<file path="src/rtl/burst_pkg.sv">
// Shared definitions for the burst master: state encoding, field widths,
// packed-bus bit positions and helpers that build the address-channel words.
package burst_pkg;

  localparam int ADDR_W  = 8;
  localparam int LEN_W   = 4;
  localparam int ID_W    = 4;
  localparam int DATA_W  = 8;

  // Packed bus widths
  localparam int ARIN_W  = ADDR_W + LEN_W + ID_W;  // {addr, len, id}
  localparam int AWIN_W  = ADDR_W + ID_W;          // {addr, id}
  localparam int BRESP_W = 1 + ID_W;               // {err, id}
  localparam int RDATA_W = DATA_W + 1;             // {data, err}

  // Bit positions inside the packed buses
  localparam int ARIN_ID_LSB    = 0;
  localparam int ARIN_LEN_LSB   = ID_W;
  localparam int ARIN_ADDR_LSB  = ID_W + LEN_W;
  localparam int AWIN_ID_LSB    = 0;
  localparam int AWIN_ADDR_LSB  = ID_W;
  localparam int BRESP_ID_LSB   = 0;
  localparam int BRESP_ERR_BIT  = ID_W;
  localparam int RDATA_ERR_BIT  = 0;
  localparam int RDATA_DATA_LSB = 1;

  typedef enum logic [2:0] {
    ST_IDLE = 3'd0,
    ST_AR   = 3'd1,
    ST_R    = 3'd2,
    ST_AW   = 3'd3,
    ST_W    = 3'd4,
    ST_B    = 3'd5,
    ST_DONE = 3'd6
  } burst_state_t;

  function automatic logic [ARIN_W-1:0] pack_arin(
    input logic [ADDR_W-1:0] addr,
    input logic [LEN_W-1:0]  len,
    input logic [ID_W-1:0]   id
  );
    logic [ARIN_W-1:0] v;
    v = '0;
    v[ARIN_ADDR_LSB +: ADDR_W] = addr;
    v[ARIN_LEN_LSB  +: LEN_W]  = len;
    v[ARIN_ID_LSB   +: ID_W]   = id;
    return v;
  endfunction

  function automatic logic [AWIN_W-1:0] pack_awin(
    input logic [ADDR_W-1:0] addr,
    input logic [ID_W-1:0]   id
  );
    logic [AWIN_W-1:0] v;
    v = '0;
    v[AWIN_ADDR_LSB +: ADDR_W] = addr;
    v[AWIN_ID_LSB   +: ID_W]   = id;
    return v;
  endfunction

endpackage

</file>
<file path="src/rtl/burst_watchdog.sv">
// Stall watchdog: counts cycles spent in an active state without progress.
// Cleared whenever the owner reports progress or a state change; flags expiry
// once TIMEOUT stall cycles have accumulated.
module burst_watchdog #(
  parameter int TIMEOUT = 255
) (
  input  logic clk,
  input  logic rst,
  input  logic i_active,
  input  logic i_clear,
  output logic o_expired
);

  localparam int CNT_W = (TIMEOUT < 1) ? 1 : $clog2(TIMEOUT + 1);
  localparam logic [CNT_W-1:0] LIMIT = CNT_W'(TIMEOUT);

  logic [CNT_W-1:0] r_count;

  // Stall counter: reset on idle/clear, saturates at the limit
  always_ff @(posedge clk or posedge rst) begin
    if (rst) begin
      r_count <= '0;
    end else if (!i_active || i_clear) begin
      r_count <= '0;
    end else if (r_count != LIMIT) begin
      r_count <= r_count + CNT_W'(1);
    end
  end

  assign o_expired = i_active && (r_count == LIMIT);

endmodule

</file>
<file path="src/rtl/burst_master.sv">
// Burst master: accepts one host command at a time and runs it as a read
// (AR then R beats) or a write (AW, W beats, B response) on the slave side.
// Every active state is guarded by a stall watchdog that aborts to DONE
// with an error when the slave stops making progress.
module burst_master
  import burst_pkg::*;
#(
  parameter int TIMEOUT = 255
) (
  input  logic               clk,
  input  logic               rst,
  // host command
  input  logic               cmd_valid,
  output logic               cmd_ready,
  input  logic               cmd_write,
  input  logic [ADDR_W-1:0]  cmd_addr,
  input  logic [LEN_W-1:0]   cmd_len,
  input  logic [ID_W-1:0]    cmd_id,
  // host write data
  input  logic [DATA_W-1:0]  wr_data,
  input  logic               wr_valid,
  output logic               wr_ready,
  // host read data and completion
  output logic [DATA_W-1:0]  rd_data,
  output logic               rd_valid,
  output logic               done,
  output logic               done_err,
  // slave read address
  output logic               ARVALID,
  input  logic               ARREADY,
  output logic [ARIN_W-1:0]  ARIN,
  // slave read data
  input  logic               RVALID,
  output logic               RREADY,
  input  logic               RLAST,
  input  logic [RDATA_W-1:0] RDATA,
  // slave write address
  output logic               AWVALID,
  input  logic               AWREADY,
  output logic [AWIN_W-1:0]  AWIN,
  // slave write data
  output logic               WVALID,
  input  logic               WREADY,
  output logic               WLAST,
  output logic [DATA_W-1:0]  WDATA,
  // slave write response
  input  logic               BVALID,
  output logic               BREADY,
  input  logic [BRESP_W-1:0] BRESP
);

  burst_state_t r_state;
  burst_state_t w_state_next;

  logic [ADDR_W-1:0] r_addr;
  logic [LEN_W-1:0]  r_len;
  logic [ID_W-1:0]   r_id;
  logic [LEN_W-1:0]  r_beat;
  logic              r_err;
  logic [DATA_W-1:0] r_rd_data;
  logic              r_rd_valid;

  logic w_accept;
  logic w_r_hs;
  logic w_w_hs;
  logic w_b_hs;
  logic w_last_beat;
  logic w_active;
  logic w_progress;
  logic w_clear;
  logic w_expired;
  logic w_b_err;

  // The beat about to transfer is the final one of the burst
  assign w_last_beat = (r_beat == r_len);

  assign w_active   = (r_state inside {ST_AR, ST_R, ST_AW, ST_W, ST_B});
  // Handshakes that do not change state still count as forward progress
  assign w_progress = w_r_hs || w_w_hs;
  assign w_clear    = (w_state_next != r_state) || w_progress;

  // Write response is bad if the slave flags it or echoes a foreign ID
  assign w_b_err = BRESP[BRESP_ERR_BIT] ||
                   (BRESP[BRESP_ID_LSB +: ID_W] != r_id);

  assign rd_data  = r_rd_data;
  assign rd_valid = r_rd_valid;

  burst_watchdog #(
    .TIMEOUT (TIMEOUT)
  ) u_watchdog (
    .clk       (clk),
    .rst       (rst),
    .i_active  (w_active),
    .i_clear   (w_clear),
    .o_expired (w_expired)
  );

  // State register
  always_ff @(posedge clk or posedge rst) begin
    if (rst) begin
      r_state <= ST_IDLE;
    end else begin
      r_state <= w_state_next;
    end
  end

  // Next-state and bus outputs; a watchdog expiry overrides everything
  always_comb begin
    w_state_next = r_state;
    cmd_ready    = 1'b0;
    wr_ready     = 1'b0;
    done         = 1'b0;
    done_err     = 1'b0;
    ARVALID      = 1'b0;
    ARIN         = '0;
    RREADY       = 1'b0;
    AWVALID      = 1'b0;
    AWIN         = '0;
    WVALID       = 1'b0;
    WLAST        = 1'b0;
    WDATA        = '0;
    BREADY       = 1'b0;
    w_accept     = 1'b0;
    w_r_hs       = 1'b0;
    w_w_hs       = 1'b0;
    w_b_hs       = 1'b0;

    case (r_state)
      ST_IDLE: begin
        // Held low while reset is asserted so all outputs read zero
        cmd_ready = !rst;
        w_accept  = cmd_valid && !rst;
        if (w_accept) begin
          w_state_next = cmd_write ? ST_AW : ST_AR;
        end
      end

      ST_AR: begin
        ARVALID = 1'b1;
        ARIN    = pack_arin(r_addr, r_len, r_id);
        if (ARREADY) begin
          w_state_next = ST_R;
        end
      end

      ST_R: begin
        RREADY = 1'b1;
        if (RVALID) begin
          w_r_hs = 1'b1;
          if (RLAST || w_last_beat) begin
            w_state_next = ST_DONE;
          end
        end
      end

      ST_AW: begin
        AWVALID = 1'b1;
        AWIN    = pack_awin(r_addr, r_id);
        if (AWREADY) begin
          w_state_next = ST_W;
        end
      end

      ST_W: begin
        WVALID = wr_valid;
        WDATA  = wr_valid ? wr_data : '0;
        WLAST  = w_last_beat;
        if (wr_valid && WREADY) begin
          w_w_hs   = 1'b1;
          wr_ready = 1'b1;
          if (w_last_beat) begin
            w_state_next = ST_B;
          end
        end
      end

      ST_B: begin
        BREADY = 1'b1;
        if (BVALID) begin
          w_b_hs       = 1'b1;
          w_state_next = ST_DONE;
        end
      end

      ST_DONE: begin
        done         = 1'b1;
        done_err     = r_err;
        w_state_next = ST_IDLE;
      end

      default: begin
        w_state_next = ST_IDLE;
      end
    endcase

    if (w_expired) begin
      ARVALID      = 1'b0;
      ARIN         = '0;
      RREADY       = 1'b0;
      AWVALID      = 1'b0;
      AWIN         = '0;
      WVALID       = 1'b0;
      WLAST        = 1'b0;
      WDATA        = '0;
      wr_ready     = 1'b0;
      BREADY       = 1'b0;
      w_r_hs       = 1'b0;
      w_w_hs       = 1'b0;
      w_b_hs       = 1'b0;
      w_state_next = ST_DONE;
    end
  end

  // Command latch, beat counter, error accumulation and read-beat register
  always_ff @(posedge clk or posedge rst) begin
    if (rst) begin
      r_addr     <= '0;
      r_len      <= '0;
      r_id       <= '0;
      r_beat     <= '0;
      r_err      <= 1'b0;
      r_rd_data  <= '0;
      r_rd_valid <= 1'b0;
    end else begin
      r_rd_valid <= 1'b0;
      if (w_accept) begin
        r_addr <= cmd_addr;
        r_len  <= cmd_len;
        r_id   <= cmd_id;
        r_beat <= '0;
        r_err  <= 1'b0;
      end
      if (w_r_hs) begin
        r_rd_data  <= RDATA[RDATA_DATA_LSB +: DATA_W];
        r_rd_valid <= 1'b1;
        r_beat     <= r_beat + LEN_W'(1);
        r_err      <= r_err | RDATA[RDATA_ERR_BIT];
      end
      if (w_w_hs) begin
        r_beat <= r_beat + LEN_W'(1);
      end
      if (w_b_hs) begin
        r_err <= w_b_err;
      end
      if (w_expired) begin
        r_err <= 1'b1;
      end
    end
  end

endmodule

</file>
<file path="config.mk">
export PLATFORM = ihp-sg13g2
export DESIGN_NAME = burst_master
export DESIGN_NICKNAME = d
export VERILOG_FILES = /design/src/rtl/burst_pkg.sv /design/src/rtl/burst_watchdog.sv /design/src/rtl/burst_master.sv
export SDC_FILE = /design/constraint.sdc
export NUM_CORES = 1
export LEC_CHECK = 0
export BUFFER_PORTS_ARGS = -buffer_cell sg13g2_buf_2
export CAP_MARGIN = 10
export CORE_ASPECT_RATIO = 0.7
export CORE_UTILIZATION = 35
export DETAILED_ROUTE_END_ITERATION = 10
export SETUP_SLACK_MARGIN = 0.4
export SLEW_MARGIN = 5
export SYNTH_ARGS = -nofsm -noshare
export SYNTH_HDL_FRONTEND = slang
export SYNTH_HIERARCHICAL = 1
export SYNTH_SLANG_ARGS = --single-unit
</file>
<file path="constraint.sdc">
create_clock -name clk -period 1.9 [get_ports clk]
set_clock_uncertainty 0.2 [all_clocks]
set_input_delay 0.285 -clock clk [delete_from_list [all_inputs] [get_ports clk]]
set_output_delay 0.285 -clock clk [all_outputs]
set_load 0.005 [all_outputs]
</file>
# Yosys cells after proc, flatten, opt, wreduce, memory -nomap -nowiden
# Cells that the tools add are included.
[word_totals]
ff_bits = 41
out_inout_bits = 55
wordCells = 91
[classes]
n_addsub = 2
n_eq_ne = 11
mux = 53
bitwise = 1
reduce_logical = 15
[ops]
columns = ["op", "n"]
rows = [
  ["$mux 8", 5],
  ["$mux 16", 2],
  ["$mux 1", 30],
  ["$mux 3", 9],
  ["$mux 12", 2],
  ["$pmux 3 s6", 1],
  ["$mux 4", 3],
  ["$eq 3x3->1 const B", 3],
  ["$add 8x1->8 const B", 1],
  ["$eq 8x8->1 const B", 1],
  ["$ne 8x8->1 const B", 1],
  ["$eq 3x2->1 const B", 2],
  ["$logic_or 1x1->1", 5],
  ["$reduce_bool 5->1", 1],
  ["$add 4x1->4 const B", 1],
  ["$eq 4x4->1", 1],
  ["$ne 4x4->1", 1],
  ["$reduce_bool 4->1", 1],
  ["$eq 3x1->1 const B", 1],
  ["$logic_and 1x1->1", 3],
  ["$logic_not 3->1", 1],
  ["$ne 3x3->1", 1],
  ["$reduce_bool 3->1", 1],
  ["$logic_not 1->1", 2],
  ["3 further kinds", 3],
]

# Logic depth before layout (Yosys ltp)
[depth]
word_depth = 10
ltp_mapped = 13

# By module
# Netlist, hierarchy kept.
[by_module_without_submodules]
columns = ["mod", "n_inst", "cells_each", "area_per_inst_um2"]
rows = [
  ["burst_master", 1, 186, 3392.9],
  ["burst_watchdog", 1, 44, 742.1],
]

# Worst setup path after synthesis
# No wires, ideal clock.
[synth_path]
path_type = "flip-flop to flip-flop"
from = "reg r_state[1]"
to = "reg u_watchdog.r_count[4]"
setup_ns = 0.130
arrival_ns = 1.463
required_time_ns = 1.570
path_slack_ns = 0.108
stages_incl_launch_ff = 13
period_less_slack_ns = 1.792
path_cell_list = "dfrbpq_1 > buf_2 > nor3_1 > a21oi_1 > inv_1 > nor2_1 > nor2_2 > nand4_1 > nand2_1 > a221oi_1 > nand2b_1 > nand2b_1 > nor3_1"
[synth_between]
elab_chain_cells = 8
elab_cells_between_ends = 29
[synth_lines]
columns = ["item", "line_no", "rtl"]
rows = [
  ["start: declaration", "burst_master.sv:52", "burst_state_t r_state;"],
  ["start signal: assignment", "burst_master.sv:104", "r_state <= w_state_next;"],
  ["$eq 3x1->1 (tied with other cells)", "burst_master.sv:77", "assign w_active = (r_state inside {ST_AR, ST_R, ST_AW, ST_W, ST_B});"],
  ["$reduce_bool 5->1 *", "burst_master.sv:77", ""],
  ["via w_active", "burst_master.sv:68", "logic w_active;"],
  ["$logic_and 1x1->1 *", "burst_watchdog.sv:30", "assign o_expired = i_active && (r_count == LIMIT);"],
  ["via w_expired", "burst_master.sv:71", "logic w_expired;"],
  ["$mux 3 / $mux 1 (equally long branches)", "burst_master.sv:197", "if (w_expired) begin"],
  ["$ne 3x3->1 / $logic_or 1x1->1 (equally long branches)", "burst_master.sv:80, burst_master.sv:79", ""],
  ["$logic_or 1x1->1 *", "burst_master.sv:80", "assign w_clear = (w_state_next != r_state) || w_progress;"],
  ["via w_clear", "burst_master.sv:70", "logic w_clear;"],
  ["$logic_or 1x1->1 *", "burst_watchdog.sv:23", "end else if (!i_active || i_clear) begin"],
  ["$mux 8 / $reduce_bool 2->1 (equally long branches)", "n/a", ""],
  ["end signal: assignment", "burst_watchdog.sv:26", "r_count <= r_count + CNT_W'(1);"],
  ["end: declaration", "burst_watchdog.sv:17", "logic [CNT_W-1:0] r_count;"],
]
# The timed path passes the listed nets; every way through them passes the cells marked *.
# A chain may end at the register's enable or synchronous reset.

# Worst setup path in the final report
[layout_path]
from = "reg r_state[1]"
to = "reg u_watchdog.r_count[6]"
# Same word-level chain as after synthesis.

==> impl_results.md <==
* Failing checks: setup timing
* # port buffers at 103
* Clock Tree Buf Depth at 2
* Worst-margin pin slew at 0.244 ns
* Post-Synthesis Cells at 230
* Metal3 routed WL at ~5000 µm
* Finished Core Util at 55.4%
* Register area share after synthesis at 48.6%
* FF-to-FF setup slack at -0.02 ns
* Synth top area share at between 40% and 50%
* Max-Cap Viols at 0
* Number of distinct library cells after synthesis at 33
* CP arrival at approximately 1.8 ns
* WL per Instance at roughly 26 µm
* RSZ-0062 raised after global routing: true
* Final setup fails at 2
* Critical Path RT at ~1.8 ns
* Status: finished with violations
* Synth top area cells: dfrbpq_1, mux2_1, and2_1, a21oi_1, xor2_1
* Worst-path fanout max at 4
* Die area at 0.0208 mm²
* Slew headroom at between 90% and 100%
* Sw frac at 26.0%
* Sequential Area at roughly 0.002 mm²
* Crit start category: flop
* Initial DRC Count at 149
* Worst Hold Depth at 2
* CP Capture Type: flop
* Nets@finish at about 470
* Period minus WS final at 1.92 ns
* CTS tree: done
* Total congestion overflow at 0
* First-pass GRT wire length at 16500 µm
* Area taken by multi-input logic gates at 0.00200 mm²
* WL Metal2 at 5710 µm
* R2R depth at 13
* Drt first pass iters at 4
* HPWL Detailed at around 7800 µm
* Slew Viols, Final at 0
* N_diodes at 0
* Top achievable clock speed at 521 MHz
* P_sw at 922 µW
* TritonCTS Buffers at 9
* P_int at 2.62 mW
* Leak at 365 nW
* Final Hold Viols at 0
* Clk sinks at 41
* Maximum vdd drop at 0.00610 V
* Post-Place Setup Slack at about 0.058 ns
* Setup WS post-layout at -0.0203 ns
* Number of global-route vias before repair at ~2500
* Fillers at 616
* Vias at 2341
* Avg Synthesized Cell Area at 18.0 µm²
* Crit share post-route at 101%
* Clk pwr share at between 10% and 20%
* Area grow syn2layout at 51.1%
* Pwr Density at 567 mW/mm²
* Row Count at 23
* Clock Latency Late Sink at roughly 0.23 ns
* Synth Warn # at 4
* Clock-pin slew on the worst setup and hold paths at 0.04 ns
* Max-fanout violation count at 0
* CTS Root Cell: buf_4
* Post-route ant nets at 0
* GRT Overall Usage at under 10%
* Synth Cell Area at 0.00414 mm²
* # Taps at 0
* Routed Wire Length at between 10000 and 15000 µm
* Gate power share at 38.7%
* Starting density of the core at between 30% and 40%
* Largest net degree at the start of global routing at 9
* Reg power frac at 50.3%
* Area leader, netlist: dfrbpq_1
* Number of H-tree levels at 3
* Die W at ~160 µm
* Chip Height at 126 µm
* FF+latch count, synth at slightly above 40
* Routability congestion estimate at slightly above 0.6
* DRC violations left at 0
* Syn Nets at approximately 280
* Via density at roughly 5.4
* Core area at 0.0113 mm²
* WS Path Type: reg -> reg
* # IOs at 104
* Hold crit path type: in -> reg
* Share of layout cells above drive strength 1 at between 40 and 50%
* Initial antenna violation count at 0
* Metal4 wire length at 466 µm
## repair_timing
item | 4_1_cts | 5_1_grt
pin swaps | 25 | 13
setup endpoints to repair | 82 | 81
setup buffers | 49 | 21
gates resized for setup | 50 | 29
hold buffers | 0 | 0
## through the flow
stage | cell area, µm² | std cells | hold WS, ns | TNS (ns) | total power, mW
global placement | 5070 | 344 | 0.0935 | 0 | 2.88
global route | 6250 | 430 | 0.0119 | -1.19 | 3.74
detailed placement | 5070 | 344 | 0.0876 | 0 | 2.90
CTS | 5850 | 409 | 0.0259 | 0 | 3.34
floorplan | 4170 | 230 | 0.0638 | 0 | 2.44
finish | 6250 | 430 | 0.0419 | -0.0331 | 3.54
## area by class of cell
| class | count | share of cell area (%) |
|---|---|---|
| Clock inverter | 7 | 0.610 |
| Clock buffer | 9 | 2.09 |
| Multi-Input combinational cell | 167 | 32.0 |
| Sequential cell | 41 | 32.4 |
| Timing Repair Buffer | 194 | 31.7 |
| Inverter | 12 | 1.22 |
## layout by cell type (no fill, tap or decap), types with 7 or more instances in the layout
master | synthesis | routed
buf_2 | 3 | 117
buf_1 | 1 | 58
and2_1 | 45 | 45
dfrbpq_1 | 41 | 31
mux2_1 | 26 | 26
inv_1 | 12 | 15
buf_8 | 2 | 14
buf_4 | 3 | 11
a21oi_1 | 14 | 10
dfrbpq_2 | 0 | 10
nand3_1 | 9 | 9
o21ai_1 | 8 | 8
nand2_1 | 10 | 7
## routing by layer
| metal | global-route usage (%) | part of all wire [%] | vias up |
|---|---|---|---|
| Metal5 | 0 | 0 | - |
| Metal3 | 12.0 | 45 | 77 |
| Metal4 | 0.109 | 4.2 | 0 |
| Metal1 | - | - | 1220 |
| Metal2 | 16.8 | 51 | 1044 |
## power groups by stage
stage | Combinational, mW | Clock (mW) | Sequential (mW)
2_1_floorplan | 0.663 | 0 | 1.77
3_3_place_gp | 1.06 | 0 | 1.82
3_5_place_dp | 1.07 | 0 | 1.83
4_1_cts | 1.15 | 0.404 | 1.78
5_1_grt | 1.49 | 0.440 | 1.81
6_report | 1.37 | 0.392 | 1.78
## path summary, 6_finish.rpt
path,startpoint,endpoint
setup / recovery,r_state[1],u_watchdog/r_count[6]
hold / removal,RDATA[1],rd_data[0]
setup reg to reg,r_state[1],u_watchdog/r_count[6]
hold reg to reg,rd_data[2],rd_data[2]
max in group asynchronous,rst,rd_data[3]
min in group asynchronous,rst,r_state[1]
## state kept, by name, summed over array words and instances (netlist names)
signal,count
u_watchdog/r_count,8
r_err,1
r_state,3
r_len,4
rd_data,8
r_addr,8
rd_valid,1
r_beat,4
r_id,4
## cell families (layout without fill, tap and decap cells)
kind of cell	Yosys count	in the layout	synth area share [%]
flip-flops	41	41	48.6
AND/OR/NAND/NOR	105	105	24.6
XOR/XNOR	9	9	3.16
buffers and inverters	22	222	5.70
multiplexers	26	26	11.4
AO/OA/AOI/OAI	27	27	6.54
## worst max-delay path: stages (launching register included)
cell      delay, ns
dfrbpq_2       0.21
nor3_2         0.12
a21oi_2        0.06
inv_2          0.04
nor2_2         0.06
buf_1          0.08
buf_2          0.08
a221oi_1       0.13
nand3_1        0.13
a221oi_1       0.20
nand2b_1       0.13
nand2b_2       0.15
buf_2          0.11
nor3_2         0.09
## cells in the mapped netlist
master,number
and2_1,45
dfrbpq_1,41
mux2_1,26
a21oi_1,14
inv_1,12
nand2_1,10
nand3_1,9
o21ai_1,8
xor2_1,6
nor3_1,5
and4_1,4
nand2b_1,4
nand4_1,4
nor2_1,4
nor2b_1,4
a221oi_1,3
and3_1,3
and3_2,3
buf_2,3
buf_4,3
nor4_1,3
xnor2_1,3
buf_8,2
nor2_2,2
a21o_1,1
a21oi_2,1
buf_1,1
buf_16,1
nand2_2,1
nand2b_2,1
nor2b_2,1
nor3_2,1
nor4_2,1
No activity file was read; power rests on OpenSTA's default activity.
